===== config.mk =====
export PLATFORM = asap7
export DESIGN_NAME = mux_rr_arbiter
export DESIGN_NICKNAME = d
export VERILOG_FILES = /design/src/rtl/mux_rr_arbiter.sv
export SDC_FILE = /design/constraint.sdc
export NUM_CORES = 1
export LEC_CHECK = 0
export BUFFER_PORTS_ARGS = -buffer_cell BUFx2_ASAP7_75t_R
export CELL_PAD_IN_SITES_DETAIL_PLACEMENT = 1
export CELL_PAD_IN_SITES_GLOBAL_PLACEMENT = 1
export CORE_MARGIN = 1
export CORE_UTILIZATION = 47
export CORNER = BC
export DETAILED_ROUTE_END_ITERATION = 7
export PLACE_DENSITY = 0.83
export SETUP_SLACK_MARGIN = 50.0
export SYNTH_ARGS = -nofsm -noshare
export SYNTH_HDL_FRONTEND = slang
export SYNTH_SLANG_ARGS = --single-unit

===== constraint.sdc =====
# times in ps, capacitances in fF
create_clock -name clk -period 400 [get_ports clk]
set_input_delay 80 -clock clk [delete_from_list [all_inputs] [get_ports clk]]
set_output_delay 80 -clock clk [all_outputs]
set_load 2 [all_outputs]

===== src/rtl/mux_rr_arbiter.sv =====
// -----------------------------------------------------------------------------
// mux_rr_arbiter
//
// Round-robin arbiter that owns a shared one-bit channel. Four requesters
// compete for the channel. The winner's index drives a registered 4:1 mux
// select, and that requester's data bit appears on y. A grant lasts until
// one of two things happens:
//   - the owner drops its request, or
//   - the owner has held the channel for MAX_HOLD cycles while someone else
//     is waiting.
// On release the priority pointer moves just past the released owner.
// Ownership then passes to a waiting requester in the same cycle, so no
// idle cycle is inserted between grants.
//
// Parameters:
//   MAX_HOLD      longest grant (in cycles) while another requester waits,
//                 legal range 2..15
//
// Ports:
//   clk           single clock, rising edge
//   rst           synchronous, active-high reset
//   req0..req3    request lines, held high while the channel is wanted
//   d0..d3        data bit offered by each requester
//   s1,s0         registered mux select = index of the granted requester
//   gnt0..gnt3    registered one-hot grant, all low when idle
//   valid         high while a grant is active
//   y             selected data bit qualified by valid
// -----------------------------------------------------------------------------
module mux_rr_arbiter #(
    parameter int MAX_HOLD = 4
) (
    input  logic clk,
    input  logic rst,
    input  logic req0,
    input  logic req1,
    input  logic req2,
    input  logic req3,
    input  logic d0,
    input  logic d1,
    input  logic d2,
    input  logic d3,
    output logic s1,
    output logic s0,
    output logic gnt0,
    output logic gnt1,
    output logic gnt2,
    output logic gnt3,
    output logic valid,
    output logic y
);

    typedef enum logic {
        IDLE,
        GRANT
    } state_t;

    localparam logic [3:0] HOLD_LAST = 4'(MAX_HOLD - 1);

    state_t     state, state_n;
    logic [1:0] ptr, ptr_n;
    logic [3:0] hcnt, hcnt_n;
    logic [3:0] gnt, gnt_n;
    logic [1:0] sel, sel_n;

    logic [3:0] req_v;
    logic [3:0] d_v;
    logic [3:0] others;
    logic [2:0] win_any;
    logic [2:0] win_oth;
    logic       release_now;

    assign req_v = {req3, req2, req1, req0};
    assign d_v   = {d3, d2, d1, d0};

    // Returns {found, index}. The search starts at pointer p and wraps
    // around. The loop runs from the farthest offset down to the nearest
    // one, so the requester closest to p is written last and wins.
    function automatic logic [2:0] pick(input logic [3:0] r, input logic [1:0] p);
        logic [2:0] res;
        logic [1:0] idx;
        res = 3'b000;
        for (int i = 3; i >= 0; i--) begin
            idx = p + 2'(i);
            if (r[idx]) begin
                res = {1'b1, idx};
            end
        end
        return res;
    endfunction

    // The current owner is removed from the waiting set. Because of this,
    // a handover can never select the requester that is being released.
    assign others  = req_v & ~(4'b0001 << sel);
    assign win_any = pick(req_v, ptr);
    assign win_oth = pick(others, sel + 2'd1);

    // Next-state logic. A release is checked only while a grant is active.
    // The successor is searched from the already-advanced pointer, so a
    // requester that was forcibly rotated out ends up last in line.
    always_comb begin
        state_n     = state;
        ptr_n       = ptr;
        hcnt_n      = hcnt;
        gnt_n       = gnt;
        sel_n       = sel;
        release_now = 1'b0;

        case (state)
            IDLE: begin
                if (win_any[2]) begin
                    state_n = GRANT;
                    sel_n   = win_any[1:0];
                    gnt_n   = 4'b0001 << win_any[1:0];
                    hcnt_n  = 4'd0;
                end
            end
            GRANT: begin
                release_now = !req_v[sel] || ((hcnt == HOLD_LAST) && (|others));
                if (release_now) begin
                    ptr_n = sel + 2'd1;
                    if (win_oth[2]) begin
                        sel_n  = win_oth[1:0];
                        gnt_n  = 4'b0001 << win_oth[1:0];
                        hcnt_n = 4'd0;
                    end else begin
                        state_n = IDLE;
                        gnt_n   = 4'b0000;
                    end
                end else if (hcnt != HOLD_LAST) begin
                    hcnt_n = hcnt + 4'd1;
                end
            end
            default: begin
                state_n = IDLE;
                gnt_n   = 4'b0000;
            end
        endcase
    end

    // State register. Reset takes priority over everything, including an
    // active grant.
    always_ff @(posedge clk) begin
        if (rst) begin
            state <= IDLE;
            ptr   <= 2'd0;
            hcnt  <= 4'd0;
            gnt   <= 4'b0000;
            sel   <= 2'd0;
        end else begin
            state <= state_n;
            ptr   <= ptr_n;
            hcnt  <= hcnt_n;
            gnt   <= gnt_n;
            sel   <= sel_n;
        end
    end

    assign valid = (state == GRANT);
    assign {s1, s0} = sel;
    assign {gnt3, gnt2, gnt1, gnt0} = gnt;
    assign y = d_v[sel] & valid;

endmodule


=== Word-level counts from Yosys, hierarchy flattened ===
Cells that the tools add are included.
W data, S select, Z words.

* Input port bits: 10
* Word-level logic and storage cells: 89
* Flip-flop bits (word level): 13
* Output and inout port bits: 8

* Mux-type cells: 45
* Magnitude comparators: 9
* Bitwise gates (word level): 4
* Equal/unequal tests: 7
* Add/sub/neg operators: 8
* Shifts and indexed selects: 3
* Reduce and logical (&&, ||, !) cells: 8

{| class="wikitable"
|+ Operator list
! operator !! count
|-
| $mux W4 || 7
|-
| $lt A2 B3 Y1 const B || 9
|-
| $mux W3 || 8
|-
| $bmux W1 S2 || 10
|-
| $pmux W4 S2 || 2
|-
| $mux W1 || 13
|-
| $shl A1 B2 Y4 const A || 3
|-
| $add A2 B2 Y2 const B || 4
|-
| $add A2 B1 Y2 const B || 3
|-
| $mux W2 || 3
|-
| $reduce_and A3 Y1 || 2
|-
| $add A4 B1 Y4 const B || 1
|-
| $and A4 B4 Y4 || 1
|-
| $eq A4 B2 Y1 const B || 1
|-
| $ne A2 B1 Y1 const B || 2
|-
| $ne A4 B2 Y1 const B || 1
|-
| $not A4 Y4 || 1
|-
| $pmux W2 S2 || 1
|-
| $reduce_and A2 Y1 || 2
|-
| $reduce_or A4 Y1 || 1
|-
| $ne A3 B1 Y1 const B || 1
|-
| $ne A3 B3 Y1 const B || 1
|-
| $ne A2 B2 Y1 const B || 1
|-
| $pmux W1 S2 || 1
|-
| 5 further kinds || 5
|}

=== Longest topological paths before layout ===
Gate-level depths: netlist of run 1.

* Depth after elaboration: 13
* Depth in mapped cells: 8
* Gate-level depth less buffers: 6

=== Worst setup path before layout of run 1 ===
Ideal clock, no wire load.

* Path kind: input port to flip-flop
* Start: input req2
* End: register sel[1]
* Stages on the path: 8
* Arrival: 237.8 ps
* Required time: 389.9 ps
* Setup time: 10.1 ps
* Buffers on the path: 2
* Slack: 152.1 ps
* Cells stage by stage: BUFx2 > AND2x2 > AO21x1 > OA21x2 > OA211x2 > BUFx6f > OR3x1 > OA211x2

* Cells in the longest elaborated chain, start to end: 10
* Elaborated cells on any way between the ends: 39
* Those cells by class: eq/ne (3); mux (30); bitwise (1); reduce/logical (5)

{| class="wikitable"
|+ RTL lines
! what !! line !! text
|-
| start, declared || 36 || <nowiki>input logic req2,</nowiki>
|-
| $and A4 B4 Y4 || 93 || <nowiki>assign others = req_v & ~(4'b0001 << sel);</nowiki>
|-
| $bmux W1 S2 || 84 || <nowiki>if (r[idx]) begin</nowiki>
|-
| $mux W1 (not written as such) || 84 ||
|-
| $mux W3 (4 in series) || 84 ||
|-
| $mux W2 || 121 || <nowiki>if (win_oth[2]) begin</nowiki>
|-
| $mux W2 || 119 || <nowiki>if (release_now) begin</nowiki>
|-
| $pmux W2 S2 || 108 || <nowiki>case (state)</nowiki>
|-
| end signal, assigned || 154 || <nowiki>sel <= sel_n;</nowiki>
|-
| end, declared || 63 || <nowiki>logic [1:0] sel, sel_n;</nowiki>
|}

Several ways; a longest one is shown, not always the timed one. The select of a mux whose other input is x is not followed.
A chain may end at the register's enable or synchronous reset.

=== Worst setup path in the final report of run 1 ===
* Start: register sel[1]
* End: output y

* Cells in the longest elaborated chain, start to end: 3

{| class="wikitable"
|+ RTL lines
! what !! line !! text
|-
| $bmux W1 S2 || 161 || <nowiki>assign y = d_v[sel] & valid;</nowiki>
|-
| $mux W1 (not written as such) || 161 ||
|-
| $and A1 B1 Y1 || 161 ||
|-
| end, declared || 49 || <nowiki>output logic y</nowiki>
|}

Every way passes these cells. The select of a mux whose other input is x is not followed.

==> impl_results.md, run 1 <==
* Run status: complete, no violations
* P_int at 195 uW
* Pre-antenna DRT Iters at 2
* Via Count at around 1200
* FMAX at 3490 MHz
* H-tree depth at 1
* Area contributors post-synth: DFFHQNx1 24%, AO21x1 8.2%, OA211x2 6.6%
* Longest Clk Path Bufs at 2
* Final HPWL DP at 252 um
* Register bit total from synthesis at 13
* Final #Nets at 157
* Post-Layout Cell Count at roughly 190
* Area grow syn2layout at 11.5%
* Initial DRC Count at 2
* Sequential fraction of the synthesis area at 23.8%
* IO Pins at 18
* Share of cells above drive strength 1 at 39.0%
* CTS tree: done
* Post-cts gate resize count at 0
* Syn_nets at 144
* Worst-path fanout max at 11
* CP Cell Sequence: AND2x2, AO21x1, OR2x2, OA211x2, BUFx2
* Worst endpoint data arrival time at 207 ps
* # DRC at 0
* Minimum clock period at 287 ps
* Critical path endpoint category: output pin
* Overflow after GRT at 0
* Switching pwr at 142 uW
* PortBufs at 17
* Final Hold Fails at 0
* Largest net degree at the start of global routing at 12
* Post-synth top area share at about a quarter
* Root buf cell: BUFx2
* Reg2reg end: gnt[0]$_SDFFE_PP0P_
* Die X at about 7.8 um
* Sw frac at 42.1%
* WP data required at 320 ps
* Core area at 32.8 sq um
* Routed WL per cell at 1.62 um
* Clock skew at 1.79 ps
* Register-to-Register Path Depth at 6
* Post-Route WL at 304 um
* Top cell family by delay on the critical path: flip-flops
* CP max-delay cell: DFFHQNx1
* Clk network pwr share at 8.7%
* Final TNS setup at 0 ps
* Cells after synthesis at 134
* Rows at 21
* Crit path launch type: register
* Max-slew violation count at 0
* Hold Crit Class: reg -> reg
* Crit share post-route at roughly 72%
* CTS clk-pin slew, worst paths at 17 ps
* Placed insts at roughly 180
* Post-CTS Setup Bufs at 0
* Leakage at 10.4 nW
* Hold_sp: gnt[2]$_SDFFE_PP0P_
* Total of max-cap violations at 0
* Max incr delay on CP at 73 ps
* Combinational share of power at between 60% and 70%
* DRT antenna net count at 0
* Die Ht at around 7.8 um
* Syn_area_per_cell at 0.119 sq um
* Critical R2R Launch: sel[1]$_SDFFE_PP0P_
* Post-synthesis cell type count at 32
* Ant diodes at 0
* Register share of total power at 30.3%
* Clock latency on the worst-skew pair at 31 ps
* Ys Warns at 1
* Die ar. at 61.2 sq um
* Critical path buffer and inverter count at 1
* Sinks on Clock Net at 13
* Final setup viols at 0
* Global-route wire length before repair at between 500 and 600 um
* Via/cell ratio at 6.41
* Hold worst-path end: gnt[2]$_SDFFE_PP0P_
* Final GP Congestion at 0.506
* WHS Path Cells at 2
* Slew HR at between 70 and 80%
* Vias in the first global route at 1181
* Total Power at 337 uW
* Cell Pwr Density at 18900 nW/um^2
* Tightest Pin Transition at 90.5 ps
* Starting Density at 48.6%
* Cts hold-fix bufs at 0
* Leading area contributor after synthesis: DFFHQNx1
* Mapped cell area at 15.9 sq um
* Filler cell count at 241
* Internal reg-to-reg setup slack at 158 ps
* WS Path Type: reg -> out
* CTS buffer count at 3
* Global router's overall resource usage at 6.67%
* RSZ-0062 raised after global routing: false
* Peak supply drop at 8.85 mV
final cells by class:
| class | count | area [sq um] | share of cell area, % |
|---|---|---|---|
| inverters | 17 | 0.846 | 4.76 |
| repair buffers | 17 | 1.24 | 6.97 |
| clock buffers | 4 | 0.292 | 1.64 |
| multi-input cells | 95 | 10.4 | 58.4 |
| flip-flops and latches | 13 | 3.79 | 21.3 |
| well taps | 42 | 1.22 | 6.89 |
worst max path at each step:
stage                                    from              endpoint  cells past startpoint
after floorplan                          req2   sel[1]$_SDFFE_PP0P_                      8
final                     sel[1]$_SDFFE_PP0P_                     y                      5
after global placement                   req3  hcnt[0]$_SDFFE_PP0P_                      7
after CTS                 sel[1]$_SDFFE_PP0P_                     y                      5
after global routing      sel[1]$_SDFFE_PP0P_                     y                      5
after detailed placement                 req3  hcnt[0]$_SDFFE_PP0P_                      7
state kept, by name, summed over array words and instances (netlist names):
name,flops
gnt,4
hcnt,4
ptr,2
sel,2
valid,1
layer usage:
metal  track usage (%)  routed length, um  up-vias
M7                   0                  0        -
M6                   0                  0        0
M5                2.16                  6        0
M4                2.22                 27        4
M3                13.4                147       52
M2                14.7                123      646
M1                   -                  -      503
Yosys cell counts, drive strengths merged:
cell    count
AO22        1
AND2       10
OAI21       2
DFFHQN     13
OA21        8
AOI211      3
XOR2        1
AO21       15
XNOR2       1
AO32        2
NOR3        3
OR3         6
OA221       1
AOI21       4
AND4        1
AO31        1
OR5         3
AO221       1
OAI22       1
AOI22       2
OA211       9
AOI221      1
INV        17
OR2         3
BUF         9
NOR2        5
NAND2       5
AND3        6
through the flow:
stage	setup WS [ps]	cell area (sq um)	hold slack [ps]	utilization, %
finish	113	17.8	47.3	54.3
global route	107	17.8	50.4	54.3
CTS	111	17.8	48.0	54.3
detailed placement	138	17.5	47.9	53.4
global placement	140	17.5	47.2	53.4
floorplan	152	15.9	46.1	-
placed cells by master (no fill, tap or decap), types with 2 or more instances in the layout:
cell,n
BUFx2,21
INVx1,16
AO21x1,15
DFFHQNx1,13
AND2x2,10
OA211x2,9
OA21x2,8
OR3x1,6
AND3x1,6
NOR2x1,5
NAND2x1,5
AOI21x1,4
OR5x1,3
NOR3x1,3
AOI211x1,3
OR2x2,2
OAI21x1,2
AO32x1,2
AOI22x1,2
cells by family after synthesis:
kind of cell	Yosys count	synth area share, %
buf+inv	26	11.1
simple gates	42	25.3
compound gates	51	37.8
flops	13	23.8
xor+xnor	2	2.01
power by group through the flow:
stage,Combinational [mW],Sequential [mW],Clock (mW)
3_3_place_gp,0.203,0.104,0
2_1_floorplan,0.209,0.0889,0
3_5_place_dp,0.206,0.104,0
6_report,0.205,0.102,0.0292
4_1_cts,0.207,0.103,0.0296
5_1_grt,0.215,0.104,0.0310
tightest hold or removal path, delay by kind of cell (launching register included):
family          cells  cell delay [ps]
flops               1               38
compound gates      2               21
Power figures use the tool's default switching activity.
==> run 2: changes to the inputs <==
Settings changed: CORE_UTILIZATION 47 to 40, PLACE_DENSITY 0.83 to 0.75.
Clock period 400 ps to 230 ps, I/O delays scaled along.
==> run 2 against run 1 <==
Compared with the run above:
- routed wire length grew 6.3%
- first-iteration DRC count grew to 16 times the previous value
- largest cell class unchanged
- total power grew 91%
- highest routed layer unchanged
- final area grew 8.2%
- critical endpoint unchanged
- critical path depth grew 1
- critical path type unchanged
==> impl_results.md, run 2 (synthesis results as in run 1) <==
* Core area at 38.9 sq um (+19%)
* Final GP Congestion at 0.494 (-2.3%)
* Final #Nets at 168 (+7.0%)
* Clock skew at 2.11 ps (+0.319 ps)
* Starting Density at 41.0% (-7.7 points)
* Rows at 23 (+9.5%)
* Worst Setup SP: sel[1]$_SDFFE_PP0P_
* FMAX at 4430 MHz
* Largest net degree at the start of global routing at 11 (-1)
* Final TNS setup at 0 ps (unchanged)
* CTS buffer count at 3 (unchanged)
* Slew HR at 81.4% (+9.7 points)
* Initial DRC Count at 31 (+29)
* Longest Clk Path Bufs at 2 (unchanged)
* Cell Pwr Density at 33400 nW/um^2 (+76%)
* Routed WL per cell at 1.59 um (-1.6%)
* Peak supply drop at 7.08 mV (-20%)
* PortBufs at 17 (unchanged)
* Run status: complete, no violations
* Total of max-cap violations at 0 (unchanged)
* # DRC at 0 (unchanged)
* Max-slew violation count at 0 (unchanged)
* Hold Crit Class: in -> reg
* Commonest non-fill, non-tap cell in the layout: BUFx2
* WP data required at 184 ps (-136 ps)
* Worst-path fanout max at 4 (-7)
* Final Hold Fails at 0 (unchanged)
* Area grow syn2layout at 20.7%
* Sinks on Clock Net at 13 (unchanged)
* Ant diodes at 0 (unchanged)
* Die Ht at 8.31 um (+6.3%)
* CTS clk-pin slew, worst paths at 18 ps (about the same)
* Area post-placement at 18.2 sq um (+3.8%)
* Post-Route WL at 323 um (+6.3%)
* Crit path launch type: register
* Hold_sp: rst
* Via Count at 1247 (+3.5%)
* WS Path Type: reg -> out
* Share of cells above drive strength 1 at 43.9% (+4.9 points)
* Filler cell count at 298 (+24%)
* Die ar. at 69.1 sq um (+13%)
* Global-route wire length before repair at 556 um (+6.5%)
* Cts hold-fix bufs at 0 (unchanged)
* Final HPWL DP at 261 um (+3.8%)
* Die X at 8.31 um (+6.3%)
* IO Pins at 18 (unchanged)
* Global router's overall resource usage at 6.38% (-0.29 points)
* Critical R2R Launch: sel[1]$_SDFFE_PP0P_
* Clock latency on the worst-skew pair at 31 ps (about the same)
* Commonest cells after routing, fill and taps aside: 20 x BUFx2, 16 x INVx1, 15 x AO21x1
* H-tree depth at 1 (unchanged)
* Final setup viols at 0 (unchanged)
* Via/cell ratio at 6.14 (-4.2%)
* Biggest regs: gnt (4), hcnt (4)
* Critical path endpoint category: output pin
* Post-route cell area at 19.2 sq um (+8.2%)
* CTS tree: done
* Root buf cell: BUFx2
* Overflow after GRT at 0 (unchanged)
* RSZ-0062 raised after global routing: true
* Leakage at 12.1 nW (+17%)
* Tightest Pin Transition at 59.6 ps (-31.0 ps)
* Vias in the first global route at 1206 (+2.1%)
* DRT antenna net count at 0 (unchanged)
* Minimum clock period at 226 ps
* Crit share post-route at 98.1%
* Worst endpoint data arrival time at 180 ps (-27 ps)
* Pre-antenna DRT Iters at 3 (+1)
[run 2: cell count changes in the layout (fill, tap and decap cells not counted), sizes merged]
cell | before | now
BUF | 21 | 32
[run 2: repair_timing]
| item | 4_1_cts | 5_1_grt |
|---|---|---|
| setup buffers | 5 | 1 |
| resized for setup | 6 | 0 |
| pin swaps | 13 | 3 |
| setup endpoints to repair | 13 | 13 |
[run 2: metrics by stage]
step | hold WS (ps) | worst slack [ps] | cells | power, mW | util, %
floorplan | 46.1 | 18.1 | 134 | 0.518 | -
global placement | 47.2 | 10.7 | 193 | 0.557 | 46.7
detailed placement | 48.0 | 8.90 | 193 | 0.562 | 46.7
CTS | 25.8 | 3.68 | 202 | 0.643 | 49.2
global route | 25.4 | -0.592 | 203 | 0.666 | 49.4
finish | 26.5 | 4.28 | 203 | 0.642 | 49.4
[run 2: worst max-delay path, stage by stage, from the launching register on]
cell and delay, ps:
DFFHQNx1 44, BUFx6f 20, AND2x4 14, AO21x1 15
OR2x2 15, OA211x2 25, BUFx3 15
[run 2: area by class of cell]
| cell class | instances | area [sq um] | share of cell area (%) |
|---|---|---|---|
| inverter | 17 | 0.846 | 4.40 |
| timing repair buffer | 28 | 2.33 | 12.1 |
| tap | 46 | 1.34 | 6.97 |
| sequential | 13 | 3.79 | 19.7 |
| clock buffer | 4 | 0.292 | 1.52 |
| multi-input combinational | 95 | 10.6 | 55.3 |
[run 2: routing by layer]
metal  global-route usage, %  vias to the layer above  wire (um)
M1                         -                      525          -
M2                      13.6                      680        131
M3                      12.7                       37        160
M4                      1.83                        5         21
M5                      3.01                        0          9
M6                         0                        0          0
M7                         0                        -          0
[run 2: report_power, final]
| part | internal [mW] | total, mW | switching [mW] |
|---|---|---|---|
| Clock | 0.0231 | 0.0513 | 0.0281 |
| Sequential | 0.134 | 0.153 | 0.0196 |
| Combinational | 0.224 | 0.437 | 0.213 |
| Total | 0.381 | 0.642 | 0.261 |
[run 2: worst paths after layout]
check	cells after the start	slack, ps	endpoint
worst min register to register	2	47	gnt[2]$_SDFFE_PP0P_
worst max-delay path	6	4	y
worst max register to register	8	17	hcnt[2]$_SDFFE_PP0P_
worst min-delay path	2	27	gnt[2]$_SDFFE_PP0P_
==> run 3: changes to the inputs <==
Settings changed: BUFFER_PORTS_ARGS -buffer_cell BUFx2_ASAP7_75t_R to default, CORE_UTILIZATION 40 to 43, DONT_BUFFER_PORTS from default to 1, PLACE_DENSITY 0.75 to 0.74.
==> run 3 against run 2 <==
Compared with the run above:
- fmax grew 5.8%
- first-iteration DRC count shrank 29%
- total power shrank 2.9%
- largest cell class unchanged
- die area shrank 5.3%
- largest power group unchanged
- routed wire length grew 1.9%
- sequential share of layout area grew 1.3 points
- clock skew shrank 0.41 ps
- sequential power is essentially flat
- hold slack lost 20 ps
==> impl_results.md, run 3 (synthesis results as in run 1) <==
* Run status: complete, no violations
* Minimum clock period at 213 ps (-12.4 ps)
* Worst setup margin at 16.6 ps (+12.4 ps)
* Filler cell count at 263 (-12%)
* Longest Clk Path Bufs at 2 (unchanged)
* Crit share post-route at 92.8% (-5.4 points)
* RSZ-0062 raised after global routing: true
* Post-Place Setup Slack at 16.0 ps (+7.09 ps)
* Register-to-Register Path Depth at 8 (unchanged)
* Vias in the first global route at 1153 (-4.4%)
* Global router's overall resource usage at 6.21% (-0.18 points)
* Rows at 22 (-4.3%)
* Routed WL per cell at 1.78 um (+12%)
* Overflow after GRT at 0 (unchanged)
* CTS clk-pin slew, worst paths at 19 ps (about the same)
* Clock latency on the worst-skew pair at 31 ps (about the same)
* Post-Route WL at 329 um (+1.9%)
* CTS buffer count at 3 (unchanged)
* Clock skew at 1.70 ps (-0.411 ps)
* Share of cells above drive strength 1 at 37.6% (-6.4 points)
* Die ar. at 65.4 sq um (-5.3%)
* Starting Density at 44.4% (+3.4 points)
* Cts hold-fix bufs at 0 (unchanged)
* Core area at 35.9 sq um (-7.6%)
* Critical path endpoint category: register
* Final Hold Fails at 0 (unchanged)
* Commonest cells after routing, fill and taps aside: 16 x INVx1, 15 x AO21x1, 13 x DFFHQNx1
* WP data required at 263 ps (+79 ps)
* Final #Nets at 152 (-9.5%)
* Commonest non-fill, non-tap cell in the layout: INVx1
* Cell Pwr Density at 34600 nW/um^2 (+3.7%)
* Initial DRC Count at 22 (-29%)
* Worst-path fanout max at 6 (+2)
* Leakage at 11.4 nW (-6.0%)
* Max-slew violation count at 0 (unchanged)
* Biggest regs: gnt (4), hcnt (4)
* Total of max-cap violations at 0 (unchanged)
* Peak supply drop at 7.54 mV (+6.5%)
* Worst endpoint data arrival time at 246 ps (+66 ps)
* Via Count at 1254 (+0.56%)
* Final TNS setup at 0 ps (unchanged)
* Slew HR at 84.5% (+3.1 points)
* Combinational share of power at 67.0% (-1.1 points)
* WHS Path Cells at 1 (-1)
* Clk network pwr share at 8.6% (+0.6 points)
* WS Path Type: reg -> reg
* Area grow syn2layout at 13.0%
* Largest net degree at the start of global routing at 11 (unchanged)
* CTS tree: done
* Crit path launch type: register
* Pre-antenna DRT Iters at 2 (-1)
* Global-route wire length before repair at 528 um (-5.0%)
* Ant diodes at 0 (unchanged)
* Via/cell ratio at 6.78 (+10%)
* Hold Crit Class: in -> reg
* Final HPWL DP at 259 um (-0.92%)
* Die Ht at 8.09 um (-2.7%)
* Die X at 8.09 um (-2.7%)
* Root buf cell: BUFx2
* Register share of total power at 24.4% (+0.5 points)
* DRT antenna net count at 0 (unchanged)
* Tightest Pin Transition at 49.8 ps (-9.80 ps)
* Final setup viols at 0 (unchanged)
* H-tree depth at 1 (unchanged)
* PortBufs at 0 (-17)
* IO Pins at 18 (unchanged)
* Sw frac at 40.9% (+0.32 points)
* FMAX at 4690 MHz (+5.8%)
* P_int at 368 uW (-3.4%)
* Sinks on Clock Net at 13 (unchanged)
* Final GP Congestion at 0.476 (-3.7%)
* Switching pwr at 255 uW (-2.1%)
* # DRC at 0 (unchanged)
-- run 3: cell count changes in the layout (fill, tap and decap cells not counted) --
cell / delta
BUFx2: -16
-- run 3: power groups by stage --
stage	sequential [mW]	clock (mW)	combinational [mW]
floorplan	0.153	0	0.365
global placement	0.155	0	0.367
detailed placement	0.156	0	0.371
CTS	0.152	0.0536	0.403
global route	0.153	0.0574	0.434
finish	0.152	0.0534	0.418
-- run 3: path summary, 6_finish.rpt --
path	endpoint	slack [ps]	from
worst max-delay path	sel[1]$_SDFFE_PP0P_	17	sel[1]$_SDFFE_PP0P_
worst min-delay path	gnt[2]$_SDFFE_PP0P_	6	rst
worst max register to register	sel[1]$_SDFFE_PP0P_	17	sel[1]$_SDFFE_PP0P_
worst min register to register	gnt[2]$_SDFFE_PP0P_	47	gnt[2]$_SDFFE_PP0P_
-- run 3: metal layers --
layer / share of wire, % / track usage, % / vias up / wire (um)
M3: 49 / 12.5 / 54 / 162
M4: 8.5 / 2.08 / 7 / 28
M1: - / - / 493 / -
M6: 0 / 0 / 0 / 0
M2: 40 / 13.2 / 700 / 130
M5: 2.4 / 2.25 / 0 / 8
M7: 0 / 0 / - / 0
-- run 3: per-stage QoR --
stage | utilization (%) | std cells | cell area (sq um) | hold slack [ps] | power [mW]
after global routing | 50.1 | 185 | 18.0 | 3.99 | 0.644
after detailed placement | 46.6 | 174 | 16.7 | 41.9 | 0.527
after global placement | 46.6 | 174 | 16.7 | 41.8 | 0.522
final | 50.1 | 185 | 18.0 | 6.38 | 0.623
after CTS | 49.0 | 181 | 17.6 | 6.07 | 0.608
after floorplan | - | 134 | 16.0 | 46.1 | 0.518
-- run 3: what timing repair did --
item	CTS	global route
setup buffers	3	4
setup endpoints to repair	13	13
pin swaps	19	13
gates cloned	0	0
resized for setup	7	1
-- run 3: critical path, cell delays in order, from the launching register on --
cell and delay, ps:
DFFHQNx1 44, BUFx3 19, BUFx6f 14, AND2x4 13
AO21x1 15, OA21x2 22, OA211x2 37, OR3x1 22
OA211x2 27
-- run 3: cell type report --
class                           instances  area [sq um]  area share [%]
Multi-Input combinational cell         95          10.6            59.0
Sequential cell                        13          3.79            21.1
Tap cell                               44          1.28            7.13
Timing Repair Buffer                   12          1.17            6.48
Inverter                               17         0.846            4.70
Clock buffer                            4         0.292            1.62
